File: src/rtl/seq_cla_adder.sv
// rtl/seq_cla_adder.sv - sequential add/subtract unit, one 4-bit carry-lookahead slice per cycle
// Define SEQ_CLA_ADDER_OVF_EN to add the signed-overflow output ovf.
module seq_cla_adder #(
    parameter int WIDTH = 32
) (
    input  logic             clk,
    input  logic             rst_n,
    input  logic             in_valid,
    output logic             in_ready,
    input  logic [WIDTH-1:0] a,
    input  logic [WIDTH-1:0] b,
    input  logic             cin,
    input  logic             sub,
    output logic             out_valid,
    input  logic             out_ready,
    output logic [WIDTH-1:0] sum,
    output logic             cout,
`ifdef SEQ_CLA_ADDER_OVF_EN
    output logic             ovf,
`endif
    output logic             busy
);

    localparam int SLICE  = 4;
    localparam int NCHUNK = WIDTH / SLICE;
    localparam int IDXW   = (NCHUNK > 1) ? $clog2(NCHUNK) : 1;
    localparam logic [IDXW-1:0] LAST_IDX = IDXW'(NCHUNK - 1);

    typedef enum logic [1:0] {
        IDLE,
        RUN,
        DONE
    } state_t;

    state_t state;
    state_t state_next;

    logic [WIDTH-1:0] a_reg;
    logic [WIDTH-1:0] b_reg;
    logic [WIDTH-1:0] res;
    logic             carry;
    logic [IDXW-1:0]  idx;

    logic [SLICE-1:0] g;
    logic [SLICE-1:0] p;
    logic [SLICE-1:0] s_chunk;
    logic             c1;
    logic             c2;
    logic             c3;
    logic             c4;
    logic             grp_g;
    logic             grp_p;
    logic             accept;
    logic             last;

    assign in_ready  = (state == IDLE);
    assign busy      = (state != IDLE);
    assign out_valid = (state == DONE);
    assign sum       = res;
    assign accept    = in_valid && (state == IDLE);
    assign last      = (idx == LAST_IDX);

    // Per-bit lookahead for c1..c3, group generate/propagate for the slice carry-out.
    always_comb begin
        g       = a_reg[idx*SLICE +: SLICE] & b_reg[idx*SLICE +: SLICE];
        p       = a_reg[idx*SLICE +: SLICE] ^ b_reg[idx*SLICE +: SLICE];
        c1      = g[0] | (p[0] & carry);
        c2      = g[1] | (p[1] & g[0]) | (p[1] & p[0] & carry);
        c3      = g[2] | (p[2] & g[1]) | (p[2] & p[1] & g[0])
                | (p[2] & p[1] & p[0] & carry);
        grp_g   = g[3] | (p[3] & g[2]) | (p[3] & p[2] & g[1])
                | (p[3] & p[2] & p[1] & g[0]);
        grp_p   = &p;
        c4      = grp_g | (grp_p & carry);
        s_chunk = p ^ {c3, c2, c1, carry};
    end

    always_ff @(posedge clk or negedge rst_n) begin
        if (!rst_n) begin
            state <= IDLE;
        end else begin
            state <= state_next;
        end
    end

    always_comb begin
        state_next = state;
        case (state)
            IDLE:    if (in_valid)  state_next = RUN;
            RUN:     if (last)      state_next = DONE;
            DONE:    if (out_ready) state_next = IDLE;
            default:                state_next = IDLE;
        endcase
    end

    // Subtraction is A + ~B + 1, so the carry register doubles as the "+1".
    always_ff @(posedge clk or negedge rst_n) begin
        if (!rst_n) begin
            a_reg <= '0;
            b_reg <= '0;
            res   <= '0;
            carry <= 1'b0;
            idx   <= '0;
            cout  <= 1'b0;
`ifdef SEQ_CLA_ADDER_OVF_EN
            ovf   <= 1'b0;
`endif
        end else if (accept) begin
            a_reg <= a;
            b_reg <= sub ? ~b : b;
            carry <= sub ? 1'b1 : cin;
            idx   <= '0;
        end else if (state == RUN) begin
            res[idx*SLICE +: SLICE] <= s_chunk;
            carry <= c4;
            idx   <= idx + 1'b1;
            if (last) begin
                cout <= c4;
`ifdef SEQ_CLA_ADDER_OVF_EN
                ovf  <= c3 ^ c4;
`endif
            end
        end
    end

endmodule

File: config.mk
export PLATFORM = ihp-sg13g2
export DESIGN_NAME = seq_cla_adder
export DESIGN_NICKNAME = d
export VERILOG_FILES = /design/src/rtl/seq_cla_adder.sv
export SDC_FILE = /design/constraint.sdc
export NUM_CORES = 1
export LEC_CHECK = 0
export BUFFER_PORTS_ARGS = -buffer_cell sg13g2_buf_4
export CAP_MARGIN = 10
export CORE_MARGIN = 35
export CORE_UTILIZATION = 45
export CTS_BUF_LIST = sg13g2_buf_4 sg13g2_buf_8 sg13g2_buf_16
export CTS_CLUSTER_DIAMETER = 120
export DETAILED_ROUTE_END_ITERATION = 7
export GPL_ROUTABILITY_DRIVEN = 1
export GPL_TIMING_DRIVEN = 0
export HOLD_SLACK_MARGIN = 0.02
export PLACE_DENSITY = 0.68
export REMOVE_ABC_BUFFERS = 1
export SYNTH_ARGS = -nofsm -noshare
export SYNTH_HDL_FRONTEND = slang
export SYNTH_SLANG_ARGS = --single-unit
File: constraint.sdc
create_clock -name clk -period 4 [get_ports clk]
set_clock_uncertainty 0.05 [all_clocks]
set_input_delay 0.2 -clock clk [delete_from_list [all_inputs] [get_ports clk]]
set_output_delay 0.2 -clock clk [all_outputs]
set_load 0.005 [all_outputs]
==> impl_results.md, run 1 <==
- Kind of cell with the highest combined delay on the critical path: compound AO/OA/AOI/OAI gates
- Crit path cell chain: buf_1 > buf_1 > inv_4 > buf_1 > o21ai_1 > a221oi_1 > a22oi_1 > a21o_1 > buf_1 > a221oi_1 > a21o_1
- Unrepaired setup endpoints after global routing: false
- Fraction of final layout cells with drive strength greater than 1: 0.1922
- Cell chosen for the clock root: sg13g2_buf_8
- Most instantiated library cell after synthesis: sg13g2_dfrbpq_1
- Top cells by instance count after synthesis: sg13g2_dfrbpq_1, sg13g2_mux2_1, sg13g2_o21ai_1
- Share of the synthesized area in the top cell type: 0.5324
- Via count of the first global-routing pass: 4295
- Post_cts resized: 0
- Seq cells post-synth: 103
- Metal4 track demand over resource in global routing: 0.0003797
- Sequential element share of the synthesized area: 0.5324
- Leftover overflow at the end of global routing: 0
- Cell type contributing the most total cell area after synthesis: sg13g2_dfrbpq_1
- GRT Total Usage: 0.06064
- Metal3 global-route usage: 0.1055
- Outcome: complete, but fails checks
- Max-fanout violation count: 1
- Min-delay worst type: in2reg
- Cell repeated most along the worst path: sg13g2_buf_1
- Syn Std Cell Area: 9478 um2
- Gate count after technology mapping: 483
- Postcts setup bufs: 0
- Routed length per placed instance: 32.09 um
- Area of combinational cells with multiple inputs: 4004 um2
- Core region area: 20270 um2
- Number of fill cells: 1017
- Max transition margin: 0.8316
- Highest-utilization routing layer at the global route stage: Metal2
- Metal2 Usage GRT: 0.1399
- Final Cycle Share: 0.5925
- Later-pin clock latency in the skew report: 0.30 ns
- Die Span Y: 215.1 um
- Synth area leaders: sg13g2_dfrbpq_1, sg13g2_mux2_1, sg13g2_xnor2_1
- Final ANT Viol Nets: 0
- Cell at the slowest stage of the critical path: sg13g2_a221oi_1
- R2R Setup Slk: 1.63 ns
- Accumulated negative setup slack: 0 ns
- TritonCTS clock tree: built
- Required time of the worst setup path: 4.13 ns
- Largest net degree at the start of global routing: 17
- Max clock buf depth: 2
- Count of buffers inserted at the top-level ports: 105
- Global-route wire length before repair: 31.09 mm
- Hold-fix buffer count after cts: 1
- Number of sinks on the clock net: 103
- Top FF cell, synth: sg13g2_dfrbpq_1
- Clock-pin slew on the worst setup and hold paths: 0.03 ns
- Cell Rows: 37
- Initial Utilization: 0.4675
- Total count of max-transition violations in the final report: 0
- Chip width: 215.1 um
- Sequential Area: 5046 um2
- Antenna diodes: 0
- Residual DRC: 0
- Slew at the pin closest to its max-slew limit: 0.4223 ns
- Synth warnings: 1
- Overall routed net length: 20.70 mm
- Number of violations of the max-capacitance limit: 0
- First drt pass iteration count: 4
- WS Path Type: reg2reg
- Critical path data arrival time: 2.50 ns
- Well Taps: 0
- Top Ports: 106
- CTS buffer count: 17
- Number of vias after detailed routing: 4013
- Post-synthesis cell type count: 29
- Iter 0 DRT Violations: 207
- Biggest fanout along the worst timing path: 8
- Synthesized area per cell: 19.62 um2
- CTS H-tree depth: 4
- Final count of hold timing violations: 0
- Area added between synthesis and finish: 26.72%
- CP bufs+invs: 5
- Min Tclk post-route: 2.370 ns
- Number of vias per cell: 6.222
- Detailed placement HPWL: 16.62 mm
- Violated checks: max-fanout violations
- Worst setup EP type: flip-flop
- Count of endpoints failing setup in the final report: 0
- Placer Congestion: 0.5364
- Number of nets in the layout: 708
- Nature of the critical path startpoint: flip-flop
- Largest stage delay on the critical path: 0.37 ns
- Initial antenna violation count: 0
- Die area: 46280 um2
- Peak clock frequency supported by timing: 0.4219 GHz
## metal layers
| metal | vias to the layer above | routed length [um] |
|---|---|---|
| Metal4 | 0 | 802 |
| Metal3 | 101 | 10080 |
| Metal2 | 1827 | 9816 |
| Metal5 | - | 0 |
| Metal1 | 2085 | - |
## cell families after synthesis
family / after synthesis / share of synthesized area
xor+xnor: 40 / 0.06126
flops: 103 / 0.5324
compound gates: 83 / 0.08591
mux: 72 / 0.1547
simple gates: 137 / 0.1206
buf+inv: 48 / 0.04518
## stage by stage
stage / area (um2) / cells / setup WS (ns) / hold WS (ns) / utilization
finish: 12010 / 645 / 1.630 / 0.04281 / 0.5924
floorplan: 9121 / 447 / 1.521 / 0.2102 / -
global placement: 10650 / 552 / 0.9276 / 0.2200 / 0.5251
CTS: 11880 / 637 / 1.599 / 0.02663 / 0.5860
global route: 12010 / 645 / 1.347 / 0.02034 / 0.5924
detailed placement: 11070 / 610 / 1.609 / 0.2244 / 0.5458
## area by class of cell
cell class              instances  share of cell area
clock buffers                  17             0.06239
repair buffers                172              0.1742
inverters                      12            0.005891
flip-flops and latches        103              0.4201
multi-input cells             332              0.3334
clock inverters                 9            0.004079
## worst paths after layout
| path | startpoint | end | cells after the start |
|---|---|---|---|
| min reg2reg | b_reg[29] | b_reg[29] | 2 |
| max | idx[0] | carry | 11 |
| min in group asynchronous | rst_n | sum[10] | 2 |
| max in group asynchronous | rst_n | a_reg[15] | 4 |
| min | a[28] | a_reg[28] | 2 |
| max reg2reg | idx[0] | carry | 11 |
## worst register-to-register path, delay by kind of cell, from the launching register on
kind	cells	stage delay [ns]
buffers and inverters	5	0.83
AO/OA/AOI/OAI	6	1.22
flip-flops	1	0.16
## cells in the final DEF, fill, tap and decap left out, drive strengths merged, types with 2 or more instances in the layout
cell         netlist  final
xor2               4      4
nor2              22     22
inv               12     21
nor3              12     12
and2               3      3
nor2b              6      6
nand2b             7      7
a21oi              6      6
nand2             53     53
nand3             17     17
a22oi             12     12
or3                2      2
o21ai             57     57
mux2              64     64
buf               36    180
dfrbpq           103    103
nand4              9      9
dlygate4sd3        0      9
nand3b             3      3
a221oi             3      3
xnor2             36     36
mux4               8      8
a21o               5      5
or2                2      2
Power of run 1 is not shown: default switching activity piles up to over one toggle a cycle in this logic, so the estimate is an artifact.
==> inputs of run 2 (changes only) <==
PLACE_DENSITY = 0.71   (was 0.68)
clock period = 2.1 ns   (was 4 ns; I/O delays follow)
==> impl_results.md, run 2 (synthesis gave the netlist of run 1 again) <==
- Outcome: complete, but fails checks
- Violated checks: max-fanout violations
- Number of nets in the layout: 772 (+9.0%)
- Cell repeated most along the worst path: sg13g2_buf_2
- Max transition margin: 0.8184 (-0.01322)
- Comb power frac: 0.416
- CTS buffer count: 17 (unchanged)
- Worst hold margin: 0.05479 ns (+0.01198 ns)
- Final non-filler cell area: 13060 um2 (+8.7%)
- Internal power summed over all cells: 7.246 mW
- Final cell utilization of the core: 0.6441 (+0.05164)
- Filler-free cell count of the finished design: 709 (+9.9%)
- Slew at the pin closest to its max-slew limit: 0.4554 ns (+0.03315 ns)
- Die area: 46280 um2 (unchanged)
- Cell depth of the worst flop-to-flop path: 12 (+1)
- Hold Path Cell Cnt: 4 (+2)
- Via count of the first global-routing pass: 4531 (+5.5%)
- Critical path data arrival time: 2.13 ns (-0.37 ns)
- Biggest fanout along the worst timing path: 8 (unchanged)
- Max-fanout violation count: 1 (unchanged)
- Antenna diodes: 0 (unchanged)
- Number of vias after detailed routing: 4283 (+6.7%)
- Number of sinks on the clock net: 103 (unchanged)
- WS Path Type: reg2reg
- Residual DRC: 0 (unchanged)
- Total cell area at the placement stage: 11090 um2 (+0.20%)
- Highest-utilization routing layer at the global route stage: Metal2
- Min-delay worst type: in2reg
- Cell Rows: 37 (unchanged)
- Leftover overflow at the end of global routing: 0 (unchanged)
- Cell at the slowest stage of the critical path: sg13g2_dfrbpq_2
- CTS H-tree depth: 4 (unchanged)
- Crit path cell chain: buf_4 > buf_2 > mux2_1 > mux4_1 > o21ai_1 > xnor2_1 > buf_2 > buf_2 > buf_2 > nor2b_1 > nand3_1 > nand3_1
- Metal3 global-route usage: 0.1005 (-0.005033)
- Final Cycle Share: 0.9509 (+0.3584)
- Switching fraction of total power: 0.2994
- Number of vias per cell: 6.041 (-2.9%)
- Global-route wire length before repair: 32.80 mm (+5.5%)
- Cell area power density: 792.1 nW/um2
- Fraction of final layout cells with drive strength greater than 1: 0.2017 (+0.009444)
- Instance count after placement with tap cells included: 613 (+0.49%)
- Number of fill cells: 931 (-8.5%)
- Count of endpoints failing setup in the final report: 0 (unchanged)
- Number of violations of the max-capacitance limit: 0 (unchanged)
- Unrepaired setup endpoints after global routing: false
- Die Span Y: 215.1 um (unchanged)
- Leakage power: 576.9 nW
- GRT Total Usage: 0.06325 (+0.002608)
- Largest stage delay on the critical path: 0.23 ns (-0.14 ns)
- Top Ports: 106 (unchanged)
- Total count of max-transition violations in the final report: 0 (unchanged)
- Well Taps: 0 (unchanged)
- Clock-pin slew on the worst setup and hold paths: 0.03 ns (about the same)
- Detailed placement HPWL: 17.10 mm (+2.9%)
- Chip width: 215.1 um (unchanged)
- Initial antenna violation count: 0 (unchanged)
- Count of buffers inserted at the top-level ports: 105 (unchanged)
- Max clock buf depth: 2 (unchanged)
- Final ANT Viol Nets: 0 (unchanged)
- Sequential cell fraction of total power: 0.417
- Routed length per placed instance: 31.01 um (-3.4%)
- Cell chosen for the clock root: sg13g2_buf_8
- Area added between synthesis and finish: 37.77%
- Peak clock frequency supported by timing: 0.5008 GHz (+19%)
- Placer Congestion: 0.5392 (+0.52%)
- Most common cell after layout, fill and taps aside: sg13g2_buf_4
- Final count of hold timing violations: 0 (unchanged)
- Worst setup EP type: flip-flop
- Overall routed net length: 21.99 mm (+6.2%)
- Commonest cells after routing, fill and taps aside: sg13g2_buf_4, sg13g2_dfrbpq_1, sg13g2_dlygate4sd3_1
- Later-pin clock latency in the skew report: 0.30 ns (about the same)
- Nature of the critical path startpoint: flip-flop
- Required time of the worst setup path: 2.23 ns (-1.90 ns)
- Largest net degree at the start of global routing: 17 (unchanged)
- Metal4 track demand over resource in global routing: 0.0003797 (unchanged)
- TritonCTS clock tree: built
- Accumulated negative setup slack: 0 ns (unchanged)
- Core region area: 20270 um2 (unchanged)
- First drt pass iteration count: 4 (unchanged)
- Peak supply drop: 0.02297 V
- Metal2 Usage GRT: 0.1580 (+0.01813)
- Min Tclk post-route: 1.997 ns (-0.3733 ns)
- Initial Utilization: 0.4675 (unchanged)
- Iter 0 DRT Violations: 183 (-12%)
- Clock power share: 0.167
- P_sw: 3.097 mW
-- run 2: changes by cell type in the layout (fill, tap and decap cells not counted), sizes merged --
cell | before | now
dlygate4sd3 | 9 | 65
buf | 180 | 188
-- run 2: timing repair --
| action | 4_1_cts | 5_1_grt |
|---|---|---|
| pin swaps | 3 | 4 |
| hold buffers | 65 | 0 |
| setup buffers | 4 | 3 |
| gates resized for setup | 11 | 6 |
| endpoints found under the hold margin | 65 | 0 |
| endpoints found under the setup margin | 34 | 5 |
-- run 2: layout make-up --
type,instances,area [um2],share of cell area
Multi-Input combinational cell,332,4004,0.3067
Timing Repair Buffer,236,3135,0.2401
Inverter,12,70.76,0.005419
Sequential cell,103,5049,0.3867
Clock buffer,17,749.3,0.05739
Clock inverter,9,48.99,0.003752
-- run 2: final timing paths --
check / start / slack [ns] / endpoint
min in group asynchronous: rst_n / 0.11 / sum[6]
max: idx[1] / 0.10 / sum[27]
min reg2reg: b_reg[16] / 0.23 / b_reg[16]
max in group asynchronous: rst_n / 0.97 / a_reg[1]
min: cin / 0.05 / carry
max reg2reg: idx[1] / 0.10 / sum[27]
-- run 2: critical path: cells and delay by family, from the launching register on --
kind                      cells  cell delay (ns)
muxes                         2             0.40
buffers and inverters         5             0.67
xor gates and xnor gates      1             0.15
DFF                           1             0.23
AOI/OAI and AO/OA             1             0.10
and+or+nand+nor               3             0.27
-- run 2: routing by layer --
| layer | routed length (um) | vias up |
|---|---|---|
| Metal5 | 0 | - |
| Metal4 | 434 | 0 |
| Metal3 | 9790 | 71 |
| Metal2 | 11770 | 1995 |
| Metal1 | - | 2217 |
-- run 2: stage by stage --
| stage | setup slack (ns) | total power, mW |
|---|---|---|
| finish | 0.1031 | 10.34 |
| global route | 0.006650 | 10.89 |
| CTS | 0.009744 | 10.35 |
| detailed placement | -0.3525 | 8.135 |
| global placement | -1.036 | 7.953 |
| floorplan | -0.3786 | 6.647 |
-- run 2: power groups by stage --
stage               sequential [mW]  combinational, mW  clock, mW
floorplan                      4.31               2.34          0
global placement               4.44               3.51          0
detailed placement             4.31               3.82          0
CTS                            4.31               4.28       1.76
global route                   4.39               4.68       1.82
finish                         4.31               4.30       1.73
Note: power is estimated with default switching activity, not from simulation.
==> inputs of run 3 (changes only) <==
SETUP_SLACK_MARGIN = 0.15   (was default)
==> impl_results.md, run 3 (synthesis gave the netlist of run 1 again) <==
- GRT Total Usage: 0.06371 (+0.0004627)
- Die Span Y: 215.1 um (unchanged)
- Initial Utilization: 0.4675 (unchanged)
- Clock-pin slew on the worst setup and hold paths: 0.03 ns (about the same)
- Metal2 wire length: 11.77 mm (about the same)
- Outcome: complete, but fails checks
- Detailed-routed wire length on Metal4: 684 um (+58%)
- Nature of the critical path startpoint: flip-flop
- Detailed placement HPWL: 17.10 mm (unchanged)
- Iter 0 DRT Violations: 173 (-5.5%)
- Slew at the pin closest to its max-slew limit: 0.4731 ns (+0.01772 ns)
- Well Taps: 0 (unchanged)
- WS Path Type: reg2reg
- Biggest fanout along the worst timing path: 8 (unchanged)
- Required time of the worst setup path: 2.23 ns (about the same)
- Routed length per placed instance: 30.71 um (-0.97%)
- Antenna diodes: 0 (unchanged)
- CTS H-tree depth: 4 (unchanged)
- Unrepaired setup endpoints after global routing: false
- Peak clock frequency supported by timing: 0.5351 GHz (+6.9%)
- Chip width: 215.1 um (unchanged)
- Number of sinks on the clock net: 103 (unchanged)
- Total count of max-transition violations in the final report: 0 (unchanged)
- Commonest cells after routing, fill and taps aside: sg13g2_buf_4, sg13g2_dfrbpq_1, sg13g2_dlygate4sd3_1
- Top Ports: 106 (unchanged)
- TritonCTS clock tree: built
- Later-pin clock latency in the skew report: 0.30 ns (about the same)
- Number of vias after detailed routing: 4380 (+2.3%)
- Number of nets in the layout: 785 (+1.7%)
- Via count of the first global-routing pass: 4559 (+0.62%)
- Die area: 46280 um2 (unchanged)
- Cell Rows: 37 (unchanged)
- Initial antenna violation count: 0 (unchanged)
- Area added between synthesis and finish: 39.66%
- Cell chosen for the clock root: sg13g2_buf_8
- Number of vias per cell: 6.066 (+0.42%)
- Number of violations of the max-capacitance limit: 0 (unchanged)
- Metal3 WL: 9.716 mm (-0.76%)
- Final ANT Viol Nets: 0 (unchanged)
- Number of fill cells: 920 (-1.2%)
- Final count of hold timing violations: 0 (unchanged)
- Core region area: 20270 um2 (unchanged)
- Global-route wire length before repair: 32.99 mm (+0.59%)
- Max transition margin: 0.8113 (-0.007068)
- Instance count after placement with tap cells included: 613 (unchanged)
- Count of endpoints failing setup in the final report: 0 (unchanged)
- Min-delay worst type: in2reg
- Worst hold margin: 0.05287 ns (-0.001919 ns)
- Count of buffers inserted at the top-level ports: 105 (unchanged)
- Placer Congestion: 0.5392 (unchanged)
- Min Tclk post-route: 1.869 ns (-0.1282 ns)
- CTS buffer count: 17 (unchanged)
- Overall routed net length: 22.18 mm (+0.85%)
- Worst setup EP type: flip-flop
- Largest net degree at the start of global routing: 17 (unchanged)
- Max-fanout violation count: 1 (unchanged)
- Leftover overflow at the end of global routing: 0 (unchanged)
- Fraction of final layout cells with drive strength greater than 1: 0.2091 (+0.007449)
- Filler-free cell count of the finished design: 722 (+1.8%)
- First drt pass iteration count: 5 (+1)
- Highest routed metal layer: Metal5
- Final Cycle Share: 0.8899 (-0.06104)
- Critical path data arrival time: 2.00 ns (-0.13 ns)
- Residual DRC: 0 (unchanged)
- Most common cell after layout, fill and taps aside: sg13g2_buf_4
- Max clock buf depth: 2 (unchanged)
- Violated checks: max-fanout violations
-- run 3: routing by layer --
metal   vias to the layer above  GRT usage
Metal5                        -          0
Metal3                      115     0.1003
Metal4                        2   0.001044
Metal1                     2243          -
Metal2                     2020     0.1597
-- run 3: final timing paths --
check / start / end / slack, ns / depth (start not counted)
max in group asynchronous: rst_n / a_reg[1] / 0.98 / 5
setup / recovery: idx[1] / cout / 0.23 / 13
hold / removal: cin / carry / 0.05 / 4
min in group asynchronous: rst_n / sum[6] / 0.11 / 2
setup reg to reg: idx[1] / cout / 0.23 / 13
hold reg to reg: b_reg[16] / b_reg[16] / 0.23 / 2
-- run 3: repair_timing --
action,in CTS,in global routing
setup buffers,10,8
endpoints found under the setup margin,34,18
cloned,0,0
pin swaps,8,8
hold buffers,65,0
hold endpoints to repair,65,0
resized for setup,20,14
-- run 3: through the flow --
| stage | util | setup slack [ns] | TNS, ns | cell area [um2] |
|---|---|---|---|---|
| after floorplan | - | -0.3786 | -20.42 | 9121 |
| after global placement | 0.5251 | -1.036 | -81.48 | 10650 |
| after detailed placement | 0.5469 | -0.3525 | -7.969 | 11090 |
| after CTS | 0.6472 | 0.1525 | 0 | 13120 |
| after global routing | 0.6529 | 0.1659 | 0 | 13240 |
| final | 0.6529 | 0.2313 | 0 | 13240 |
-- run 3: cell type report --
type	instances	area, um2	share of cell area
Clock buffer	17	749.3	0.05661
Inverter	12	72.58	0.005482
Sequential cell	103	5046	0.3812
Clock inverter	9	48.99	0.003701
Multi-Input combinational cell	332	4013	0.3032
Timing Repair Buffer	249	3308	0.2499
-- run 3: worst max-delay path, cell delays in order, from the launching register on --
cell	delay [ns]
sg13g2_dfrbpq_1	0.18
sg13g2_buf_4	0.10
sg13g2_buf_8	0.09
sg13g2_buf_8	0.09
sg13g2_mux2_1	0.14
sg13g2_o21ai_1	0.07
sg13g2_a221oi_1	0.20
sg13g2_buf_2	0.14
sg13g2_nor2_1	0.06
sg13g2_a21o_1	0.14
sg13g2_buf_4	0.11
sg13g2_a221oi_1	0.20
sg13g2_buf_1	0.11
sg13g2_mux2_1	0.08
Power of run 3 is left out for the same reason.
